$ cat src/rtl/sm_pkg.sv
// Shared definitions for the state-machine command issuer: cs codes, opcodes,
// issuer FSM states and small decode helpers.
package sm_pkg;

  typedef enum logic [2:0] {
    CS_IDLE = 3'b000,
    CS_RUN  = 3'b001,
    CS_WAIT = 3'b010,
    CS_HALT = 3'b100
  } cs_e;

  typedef enum logic [1:0] {
    OP_START  = 2'b00,
    OP_RESUME = 2'b01,
    OP_STOP   = 2'b10,
    OP_RSVD   = 2'b11
  } op_e;

  typedef enum logic [1:0] {
    ST_IDLE,
    ST_DRIVE,
    ST_WAIT_ACK,
    ST_RESP
  } state_e;

  localparam int unsigned HOLD_W = 4;

  // cs code the controlled machine reports once a command has taken effect
  function automatic logic [2:0] expected_cs(input op_e op);
    logic [2:0] code;
    code = CS_RUN;
    if (op == OP_STOP) code = CS_HALT;
    return code;
  endfunction

  // one-hot strobe select, bit order {halt, cont, run}
  function automatic logic [2:0] strobe_sel(input op_e op);
    logic [2:0] sel;
    sel = '0;
    case (op)
      OP_START:  sel = 3'b001;
      OP_RESUME: sel = 3'b010;
      OP_STOP:   sel = 3'b100;
      default:   sel = '0;
    endcase
    return sel;
  endfunction

endpackage

$ cat src/rtl/sm_pulse_stretch.sv
// Strobe hold: load a one-hot select, hold it for HOLD_CYCLES cycles as a
// registered level, flag the final held cycle on 'last'.
module sm_pulse_stretch
  import sm_pkg::*;
#(
  parameter int unsigned HOLD_CYCLES = 2
) (
  input  logic       clk,
  input  logic       reset,
  input  logic       load,
  input  logic [2:0] sel,
  output logic [2:0] pulse,
  output logic       last
);

  localparam logic [HOLD_W-1:0] HOLD = HOLD_W'(HOLD_CYCLES);

  logic [HOLD_W-1:0] cnt;

  always_ff @(posedge clk or negedge reset) begin
    if (!reset) begin
      cnt   <= '0;
      pulse <= '0;
    end else if (load) begin
      cnt   <= HOLD;
      pulse <= sel;
    end else if (cnt != '0) begin
      cnt <= cnt - 1'b1;
      if (cnt == HOLD_W'(1)) pulse <= '0;
    end
  end

  assign last = (cnt == HOLD_W'(1));

endmodule

$ cat src/rtl/sm_cmd_issuer.sv
// Issues run/cont/halt strobes to a controlled state machine and waits for the
// matching cs acknowledge. Define SM_CMD_TIMEOUT_EN to bound the acknowledge wait.
module sm_cmd_issuer
  import sm_pkg::*;
#(
  parameter int unsigned HOLD_CYCLES = 2,
  parameter int unsigned ACK_TIMEOUT = 16
) (
  input  logic       clk,
  input  logic       reset,
  input  logic       req_valid,
  input  logic [1:0] req_op,
  output logic       req_ready,
  input  logic [2:0] cs,
  output logic       run,
  output logic       cont,
  output logic       halt,
  output logic       busy,
  output logic       done,
  output logic       err
);

  if (HOLD_CYCLES < 1 || HOLD_CYCLES > 15) begin : g_bad_hold
    $error("HOLD_CYCLES must be within 1..15");
  end
  if (ACK_TIMEOUT < 1 || ACK_TIMEOUT > 255) begin : g_bad_timeout
    $error("ACK_TIMEOUT must be within 1..255");
  end

  state_e state;
  op_e    op_q;
  logic   match_seen;
  logic   accept;
  logic   load;
  logic   cs_hit;
  logic   hold_last;

`ifdef SM_CMD_TIMEOUT_EN
  localparam logic [7:0] ACK_LAST = 8'(ACK_TIMEOUT - 1);
  logic [7:0] tcnt;
`endif

  assign accept = req_valid && req_ready;
  assign load   = accept && (op_e'(req_op) != OP_RSVD);
  assign cs_hit = (cs == expected_cs(op_q));

  sm_pulse_stretch #(
    .HOLD_CYCLES(HOLD_CYCLES)
  ) u_stretch (
    .clk   (clk),
    .reset (reset),
    .load  (load),
    .sel   (strobe_sel(op_e'(req_op))),
    .pulse ({halt, cont, run}),
    .last  (hold_last)
  );

  always_ff @(posedge clk or negedge reset) begin
    if (!reset) begin
      state      <= ST_IDLE;
      op_q       <= OP_START;
      match_seen <= 1'b0;
      req_ready  <= 1'b1;
      busy       <= 1'b0;
      done       <= 1'b0;
      err        <= 1'b0;
`ifdef SM_CMD_TIMEOUT_EN
      tcnt       <= '0;
`endif
    end else begin
      done <= 1'b0;
      err  <= 1'b0;
      case (state)
        ST_IDLE: begin
          if (accept) begin
            if (op_e'(req_op) == OP_RSVD) begin
              err <= 1'b1;
            end else begin
              op_q       <= op_e'(req_op);
              match_seen <= 1'b0;
              req_ready  <= 1'b0;
              busy       <= 1'b1;
              state      <= ST_DRIVE;
`ifdef SM_CMD_TIMEOUT_EN
              tcnt       <= '0;
`endif
            end
          end
        end
        ST_DRIVE: begin
          // an acknowledge arriving while the strobe is held is remembered
          if (cs_hit) match_seen <= 1'b1;
          if (hold_last) state <= ST_WAIT_ACK;
        end
        ST_WAIT_ACK: begin
          if (cs_hit || match_seen) begin
            done  <= 1'b1;
            state <= ST_RESP;
          end
`ifdef SM_CMD_TIMEOUT_EN
          else if (tcnt == ACK_LAST) begin
            err   <= 1'b1;
            state <= ST_RESP;
          end else begin
            tcnt <= tcnt + 8'd1;
          end
`endif
        end
        ST_RESP: begin
          req_ready <= 1'b1;
          busy      <= 1'b0;
          state     <= ST_IDLE;
        end
        default: begin
          req_ready <= 1'b1;
          busy      <= 1'b0;
          state     <= ST_IDLE;
        end
      endcase
    end
  end

endmodule

$ cat config.mk
export PLATFORM = ihp-sg13g2
export DESIGN_NAME = sm_cmd_issuer
export DESIGN_NICKNAME = d
export VERILOG_FILES = /design/src/rtl/sm_pkg.sv /design/src/rtl/sm_pulse_stretch.sv /design/src/rtl/sm_cmd_issuer.sv
export SDC_FILE = /design/constraint.sdc
export NUM_CORES = 1
export LEC_CHECK = 0
export BUFFER_PORTS_ARGS = -buffer_cell sg13g2_buf_2
export CORE_AREA = 18 18 81 84
export DETAILED_ROUTE_END_ITERATION = 12
export DIE_AREA = 0 0 99 102
export GPL_TIMING_DRIVEN = 0
export SLEW_MARGIN = 20
export SYNTH_ARGS = -nofsm -noshare
export SYNTH_HDL_FRONTEND = slang
export SYNTH_SLANG_ARGS = --single-unit
$ cat constraint.sdc
create_clock -name clk -period 0.9 [get_ports clk]
set_input_delay 0 -clock clk [delete_from_list [all_inputs] [get_ports clk]]
set_output_delay 0 -clock clk [all_outputs]
set_load 0.02 [all_outputs]
==> results.yml, run 1 <==
pwr:
  ir_drop_mv: 5.90
  netSwitchingFraction: 0.242
  p_leak_nw: 160
  power.internal_mw: 1.65
  switchingPower_mw: 0.528
  pwr_density_cell_mw_per_mm2: 1430
  comb_power_share: 0.235
  power_frac_seq: 0.650
  pwr-share-clk: 0.115
layout:
  n_fill_cell: 264
  multiInputGateArea_um2: 506
  seqCellArea_um2: 784
  area_growth_pct: 17.8
  drive_gt1_frac: 0.258
  nNetsFinal: 103
  num_antenna_cells: 0
worst_setup_path:
  rr_startpoint: "u_stretch.cnt[2]$_DFFE_PN0P_"
  r2r_slack_ns: 0.07
  cp-end-kind: "flop"
  critPathKind: "reg2reg"
  required_ns: 0.97
  crit_arrival_ns: 0.91
  r2r-end: "u_stretch.pulse[1]$_DFFE_PN0P_"
  worst-path-max-fanout: 5
  critPathLaunchType: "flop"
  worst-r2r-cell-count: 4
synthesis:
  yosysTopAreaCell: "dfrbpq_1"
  yosysMostFrequentCell: "dfrbpq_1"
  yosysWarnings: 1
  yosysSeqAreaShare: 0.605
  syn_nets: 78
  synth_commonest_cells: "16 x dfrbpq_1, 8 x nor2_1, 6 x nand2b_1, 6 x o21ai_1, 5 x nand2_1"
  syn_area_per_cell_um2: 18.5
  synth-seq-cells: 16
  syn-instance-count: 70
  synth_area_leaders: "dfrbpq_1 61%, nor2_1 4.5%, nand2b_1 4.2%"
  synth_area_mm2: 0.00130
  synth_cell_types: 19
  synth_top_area_frac: 0.605
  synth_flop_cell: "dfrbpq_1"
die:
  core-area_mm2: 0.00401
  die_h_um: 102
  io_pins: 15
  die_area_mm2: 0.0101
  start_util: 0.323
  floorplan.rows: 17
  die_w_um: 99
  tapCellCount: 0
hold_path:
  worstHoldStart: "req_op[0]"
  hold_path.class: "in2reg"
  holdPathStages: 3
  holdPathEnd: "err$_DFF_PN0_"
clocking:
  cts_max_level: 2
  cts.clk_slew.worst_paths_ns: 0.04
  cts_buffer_depth: 2
  clock-root-buffer: "buf_2"
  cts_sinks: 16
  cts_buffers: 5
  cts_tree: "done"
  clk_latency_ns: 0.18
sta:
  finalSetupViolations: 0
  layout_min_cycle_time_ns: 0.835
  finClkSkew_ns: 0.00417
  slew_headroom: 0.913
  worst_pin_slew_ns: 0.219
  max_freq_mhz: 1200
  drv_fanout: 0
  final_max_slew_viol_count: 0
  finalCritPeriodShare: 0.928
  tns_ns: 0
  setup_ws_ns: 0.0651
  final-hold-violation-count: 0
  rsz0062_at_grt: "false"
grt:
  antenna_found_initial: 0
  grt_max_degree: 9
  grt_pass1_wl_mm: 3.48
  overflow: 0
  grt_usage: 0.0336
  grt_pass1_vias: 590
place:
  dpl.hpwl_mm: 1.64
  place_congestion: 0.491
  port_buffers: 14
  place_ws_ns: 0.0534
route:
  drtAntennaViolNets: 0
  vias: 536
  drc: 0
  wl_mm: 2.03
  routedWlPerCell_um: 21.8
  vias_per_cell: 5.76
  drt_iter0_drc: 33
  firstDrtPassIters: 2
job:
  drv_cap: 0
outcome:
  status: "complete, no violations"
area by class of cell:
| type | count | share of cell area |
|---|---|---|
| clock buffers | 5 | 0.0297 |
| repair buffers | 18 | 0.114 |
| inverters | 3 | 0.0107 |
| multi-input cells | 51 | 0.332 |
| flip-flops and latches | 16 | 0.514 |
kinds of logic (layout without fill, tap and decap cells):
| group | Yosys count | after routing | share of synthesized area |
|---|---|---|---|
| AO/OA/AOI/OAI | 13 | 13 | 0.0994 |
| AND/OR/NAND/NOR | 37 | 37 | 0.269 |
| multiplexers | 1 | 1 | 0.0140 |
| flip-flops | 16 | 16 | 0.605 |
| buffers and inverters | 3 | 26 | 0.0126 |
repair_timing:
| item | CTS | global route |
|---|---|---|
| hold endpoints to repair | 2 | 0 |
| hold buffers | 2 | 0 |
| setup buffers | 0 | 0 |
| setup endpoints to repair | 0 | 2 |
| gates resized for setup | 0 | 1 |
critical path, stage by stage, from the launching register on:
cell	delay [ns]
dfrbpq_1	0.22
nor3_2	0.14
nand2_1	0.15
a21o_1	0.15
and2_1	0.07
per-stage QoR:
| step | utilization | instance area (um^2) | total power [mW] | hold WS (ns) | std cells |
|---|---|---|---|---|---|
| CTS | 0.378 | 1520 | 2.19 | 0.0155 | 93 |
| global route | 0.381 | 1530 | 2.31 | 0.0166 | 93 |
| detailed placement | 0.358 | 1440 | 1.94 | 0.181 | 86 |
| floorplan | - | 1300 | 1.75 | 0.0811 | 70 |
| finish | 0.381 | 1530 | 2.18 | 0.0181 | 93 |
| global placement | 0.355 | 1420 | 1.91 | 0.179 | 84 |
worst max path at each step:
stage / endpoint / slack, ns / from
global route: match_seen$_DFFE_PN0P_ / 0.008 / req_ready$_DFFE_PN1P_
global placement: match_seen$_DFFE_PN0P_ / 0.07 / req_ready$_DFFE_PN1P_
floorplan: match_seen$_DFFE_PN0P_ / 0.16 / req_ready$_DFFE_PN1P_
CTS: match_seen$_DFFE_PN0P_ / 0.05 / req_ready$_DFFE_PN1P_
finish: u_stretch.pulse[1]$_DFFE_PN0P_ / 0.07 / u_stretch.cnt[2]$_DFFE_PN0P_
detailed placement: match_seen$_DFFE_PN0P_ / 0.05 / req_ready$_DFFE_PN1P_
power groups by stage:
stage	Clock, mW	Sequential [mW]	Combinational (mW)
2_1_floorplan	0	1.45	0.300
3_3_place_gp	0	1.42	0.497
3_5_place_dp	0	1.43	0.511
4_1_cts	0.259	1.41	0.516
5_1_grt	0.290	1.44	0.574
6_report	0.252	1.42	0.511
metal layers:
metal / routed length, um / vias up / share of wire / track usage
Metal3: 964 / 0 / 0.48 / 0.0565
Metal4: 0 / 0 / 0 / 0
Metal5: 0 / - / 0 / 0
Metal2: 1060 / 235 / 0.52 / 0.0799
Metal1: - / 301 / - / -
cells in the final DEF, fill, tap and decap left out, drive strengths merged, types with 3 or more instances in the layout:
cell type / n
dfrbpq: 16
a21o: 3
nor4: 4
a21oi: 4
inv: 3
nand2b: 7
nand2: 5
buf: 21
nor3: 5
nor2: 8
o21ai: 6
state kept, by name (all words and copies together), names as in the netlist:
signal / count
op_q: 2
match_seen: 1
err: 1
u_stretch.cnt: 4
busy: 1
req_ready: 1
state: 2
done: 1
u_stretch.pulse: 3
Power figures use the tool's default switching activity.
==> run 2: changes to the inputs <==
--- a/config.mk
+++ b/config.mk
@@ -11,4 +11,5 @@
 export DIE_AREA = 0 0 99 102
 export GPL_TIMING_DRIVEN = 0
+export SKIP_CTS_REPAIR_TIMING = 1
 export SLEW_MARGIN = 20
 export SYNTH_ARGS = -nofsm -noshare
==> constraint.sdc (replaced) <==
create_clock -name clk -period 0.9 [get_ports clk]
set_input_delay 0.09 -clock clk [delete_from_list [all_inputs] [get_ports clk]]
set_output_delay 0.09 -clock clk [all_outputs]
set_load 0.02 [all_outputs]
==> run 2 against run 1 <==
- critical path depth unchanged
- design area decreased by 2.1%
- sequential share of layout area increased by 1.1 points
- hold slack improved by 0.062 ns
- first-iteration DRC count unchanged
- maximum frequency about the same
- global-route usage about the same
- sequential cell count unchanged
- power decreased by 0.23%
==> results.yml, run 2 (synthesized netlist as in run 1, its figures left out) <==
route:
  drc: 0
  firstDrtPassIters: 2
  wl_mm: 2.03
  vias_per_cell: 5.84
  vias: 531
  drt_iter0_drc: 33
  routedWlPerCell_um: 22.3
  drtAntennaViolNets: 0
layout:
  largest_register: "u_stretch.cnt"
  area_growth_pct: 15.3
  reg.largest.list: "u_stretch.cnt: 4 flops, u_stretch.pulse: 3 flops"
  largest_reg_flops: 4
  layout_common_cells: "19 x buf_2, 16 x dfrbpq_1, 8 x nor2_1"
  nNetsFinal: 101
  fin_cells: 91
  drive_gt1_frac: 0.264
  n_fill_cell: 264
  num_antenna_cells: 0
  layout_commonest_cell: "buf_2"
sta:
  layout_min_cycle_time_ns: 0.835
  slew_headroom: 0.913
  final_max_slew_viol_count: 0
  finClkSkew_ns: 0.00417
  finalCritPeriodShare: 0.928
  max_freq_mhz: 1200
  drv_fanout: 0
  final-hold-violation-count: 0
  rsz0062_at_grt: "false"
  finalSetupViolations: 0
  tns_ns: 0
  worst_pin_slew_ns: 0.219
grt:
  grt_usage: 0.0337
  grt_pass1_vias: 581
  antenna_found_initial: 0
  grt_max_degree: 9
  overflow: 0
  grt_pass1_wl_mm: 3.48
die:
  floorplan.rows: 17
  die_h_um: 102
  die_w_um: 99
  die_area_mm2: 0.0101
  start_util: 0.323
  tapCellCount: 0
  core-area_mm2: 0.00401
  io_pins: 15
pwr:
  p_leak_nw: 162
  ir_drop_mv: 5.90
  pwr_density_cell_mw_per_mm2: 1460
worst_setup_path:
  crit_arrival_ns: 0.91
  r2r_slack_ns: 0.06
  startpoint: "u_stretch.cnt[2]$_DFFE_PN0P_"
  required_ns: 0.97
  worst-path-max-fanout: 5
  rr_startpoint: "u_stretch.cnt[2]$_DFFE_PN0P_"
  critPathKind: "reg2reg"
  r2r-end: "u_stretch.pulse[1]$_DFFE_PN0P_"
  worst-r2r-cell-count: 4
  crit_path_end: "u_stretch.pulse[1]$_DFFE_PN0P_"
  cp-end-kind: "flop"
  critPathLaunchType: "flop"
place:
  dp.cells: 86
  dpl.hpwl_mm: 1.64
  port_buffers: 14
  place_congestion: 0.491
clocking:
  cts_buffer_depth: 2
  cts_max_level: 2
  cts_tree: "done"
  cts.clk_slew.worst_paths_ns: 0.04
  cts_sinks: 16
  clock-root-buffer: "buf_2"
  cts_buffers: 5
  clk_latency_ns: 0.18
job:
  drv_cap: 0
outcome:
  status: "complete, no violations"
hold_path:
  hold_path.class: "in2async"
[run 2: cell count changes in the layout (fill, tap and decap cells not counted)]
cell,before,now
dlygate4sd3_1,2,0
[run 2: metrics by stage]
step	cell area (um^2)	hold slack, ns	total power [mW]	worst slack [ns]	util
after floorplan	1300	0.171	1.75	0.157	-
after global placement	1420	0.269	1.91	0.0666	0.355
after detailed placement	1440	0.271	1.94	0.0534	0.358
after CTS	1480	0.0806	2.18	0.0483	0.370
after global routing	1490	0.0664	2.30	0.00843	0.372
final	1490	0.0802	2.17	0.0650	0.372
[run 2: worst min path at each step]
stage | slack [ns] | endpoint | cells after the start
3_3_place_gp | 0.27 | u_stretch.pulse[0]$_DFFE_PN0P_ | 2
4_1_cts | 0.08 | u_stretch.cnt[3]$_DFFE_PN0P_ | 1
3_5_place_dp | 0.27 | u_stretch.cnt[3]$_DFFE_PN0P_ | 1
6_report | 0.08 | u_stretch.cnt[3]$_DFFE_PN0P_ | 1
5_1_grt | 0.07 | u_stretch.cnt[3]$_DFFE_PN0P_ | 1
2_1_floorplan | 0.17 | u_stretch.pulse[0]$_DFFE_PN0P_ | 1
[run 2: routing by layer]
| metal | share of wire | GRT usage | wire length (um) |
|---|---|---|---|
| Metal2 | 0.52 | 0.0795 | 1050 |
| Metal4 | 0 | 0 | 0 |
| Metal5 | 0 | 0 | 0 |
| Metal3 | 0.48 | 0.0572 | 975 |
[run 2: cell type report]
class	instances	area [um^2]	share of cell area
inverters	3	16.3	0.0109
multi-input cells	51	506	0.339
clock buffers	5	45.4	0.0304
flip-flops and latches	16	784	0.525
repair buffers	16	142	0.0948
[run 2: critical path: stages, from the launching register on]
cell and delay, ns:
dfrbpq_1 0.22, nor3_2 0.14, nand2_1 0.15, a21o_1 0.15
and2_1 0.07
[run 2: where the power goes]
| group | total [mW] | internal, mW | switching, mW |
|---|---|---|---|
| clock | 0.252 | 0.109 | 0.142 |
| sequential | 1.42 | 1.29 | 0.122 |
| combinational | 0.506 | 0.242 | 0.264 |
| total | 2.17 | 1.65 | 0.528 |
==> run 3: changes to the inputs <==
- GPL_TIMING_DRIVEN: 0 -> 1
==> run 3 against run 2 <==
- non-clock buffer count up 1
- wire length shrank 0.69%
- clock power about the same
- first-iteration DRC count grew 24%
- via count grew 4.1%
- worst setup slack better by 0.0066 ns
- utilization increased by 0.18 points
==> results.yml, run 3 (synthesized netlist as in run 1, its figures left out) <==
outcome:
  status: "complete, no violations"
place:
  place_congestion: 0.490
  dpl.hpwl_mm: 1.60
  port_buffers: 14
  dp.cells: 87
  place_area_mm2: 0.00144
sta:
  drv_fanout: 0
  rsz0062_at_grt: "false"
  finalCritPeriodShare: 0.921
  finalSetupViolations: 0
  final_max_slew_viol_count: 0
  final-hold-violation-count: 0
  slew_headroom: 0.914
  worst_pin_slew_ns: 0.217
  tns_ns: 0
  finClkSkew_ns: 0.00209
  layout_min_cycle_time_ns: 0.828
  max_freq_mhz: 1210
worst_setup_path:
  critPathKind: "reg2reg"
  r2r_slack_ns: 0.07
  required_ns: 0.97
  cp-end-kind: "flop"
  worst-path-max-fanout: 8
  rr_startpoint: "req_ready$_DFFE_PN1P_"
  crit_arrival_ns: 0.90
  r2r-end: "match_seen$_DFFE_PN0P_"
  critPathLaunchType: "flop"
  worst-r2r-cell-count: 4
layout:
  reg.largest.list: "u_stretch.cnt: 4 flops, u_stretch.pulse: 3 flops"
  nNetsFinal: 102
  layout_common_cells: "19 x buf_2, 16 x dfrbpq_1, 8 x nor2_1"
  largest_register: "u_stretch.cnt"
  layout_commonest_cell: "buf_2"
  num_antenna_cells: 0
  fin_cells: 92
  drive_gt1_frac: 0.261
  area_growth_pct: 15.8
  largest_reg_flops: 4
  final_area_mm2: 0.00150
route:
  vias_per_cell: 6.01
  routedWlPerCell_um: 21.9
  drt_iter0_drc: 41
  wl_mm: 2.01
  drtAntennaViolNets: 0
  drc: 0
  vias: 553
  firstDrtPassIters: 4
die:
  io_pins: 15
  tapCellCount: 0
  die_area_mm2: 0.0101
  die_h_um: 102
  floorplan.rows: 17
  core-area_mm2: 0.00401
  start_util: 0.323
  die_w_um: 99
pwr:
  ir_drop_mv: 7.53
  pwr_density_cell_mw_per_mm2: 1450
  finalPower_mw: 2.18
  p_leak_nw: 163
clocking:
  clock-root-buffer: "buf_2"
  cts_tree: "done"
  cts.clk_slew.worst_paths_ns: 0.05
  cts_buffers: 5
  clk_latency_ns: 0.18
  cts_max_level: 2
  cts_buffer_depth: 2
  cts_sinks: 16
grt:
  grt_usage: 0.0333
  grt_pass1_vias: 602
  antenna_found_initial: 0
  grt_max_degree: 9
  grt_pass1_wl_mm: 3.47
  overflow: 0
job:
  drv_cap: 0
hold_path:
  hold_path.class: "in2async"
-- run 3: cell types whose count changed in the layout (fill, tap and decap cells not counted), sizes merged --
cell / delta
buf: +1
-- run 3: critical path, cell delays in order (launching register included) --
cell and delay [ns]:
dfrbpq_1 0.20, nand2b_2 0.17, nor4_2 0.19, nand2b_1 0.12
o21ai_1 0.04
-- run 3: how the worst max path moves through the flow --
| stage | end | startpoint | cells after the start | slack [ns] |
|---|---|---|---|---|
| floorplan | match_seen$_DFFE_PN0P_ | req_ready$_DFFE_PN1P_ | 4 | 0.16 |
| detailed placement | match_seen$_DFFE_PN0P_ | req_ready$_DFFE_PN1P_ | 4 | 0.06 |
| CTS | match_seen$_DFFE_PN0P_ | req_ready$_DFFE_PN1P_ | 4 | 0.04 |
| global route | match_seen$_DFFE_PN0P_ | req_ready$_DFFE_PN1P_ | 4 | 0.002 |
| global placement | match_seen$_DFFE_PN0P_ | req_ready$_DFFE_PN1P_ | 4 | 0.08 |
| finish | match_seen$_DFFE_PN0P_ | req_ready$_DFFE_PN1P_ | 4 | 0.07 |
-- run 3: cell type report --
type / instances / area [um^2]
clock buffer: 5 / 45.4
fill: 259 / 2510
inverter: 3 / 16.3
multi-input combinational: 51 / 506
sequential: 16 / 784
timing repair buffer: 17 / 149
-- run 3: layer usage --
metal,wire length [um],vias to the layer above,GRT usage
Metal4,0,0,0
Metal5,0,-,0
Metal3,973,0,0.0587
Metal1,-,298,-
Metal2,1040,255,0.0757
-- run 3: metrics by stage --
step / util / hold slack (ns) / setup slack, ns
2_1_floorplan: - / 0.171 / 0.157
3_3_place_gp: 0.360 / 0.265 / 0.0750
3_5_place_dp: 0.360 / 0.267 / 0.0550
4_1_cts: 0.371 / 0.0764 / 0.0432
5_1_grt: 0.374 / 0.0551 / 0.00244
6_report: 0.374 / 0.0798 / 0.0715
-- run 3: where the power goes --
| group | internal [mW] | switching [mW] |
|---|---|---|
| clock network | 0.109 | 0.141 |
| logic | 0.245 | 0.265 |
| registers | 1.30 | 0.126 |
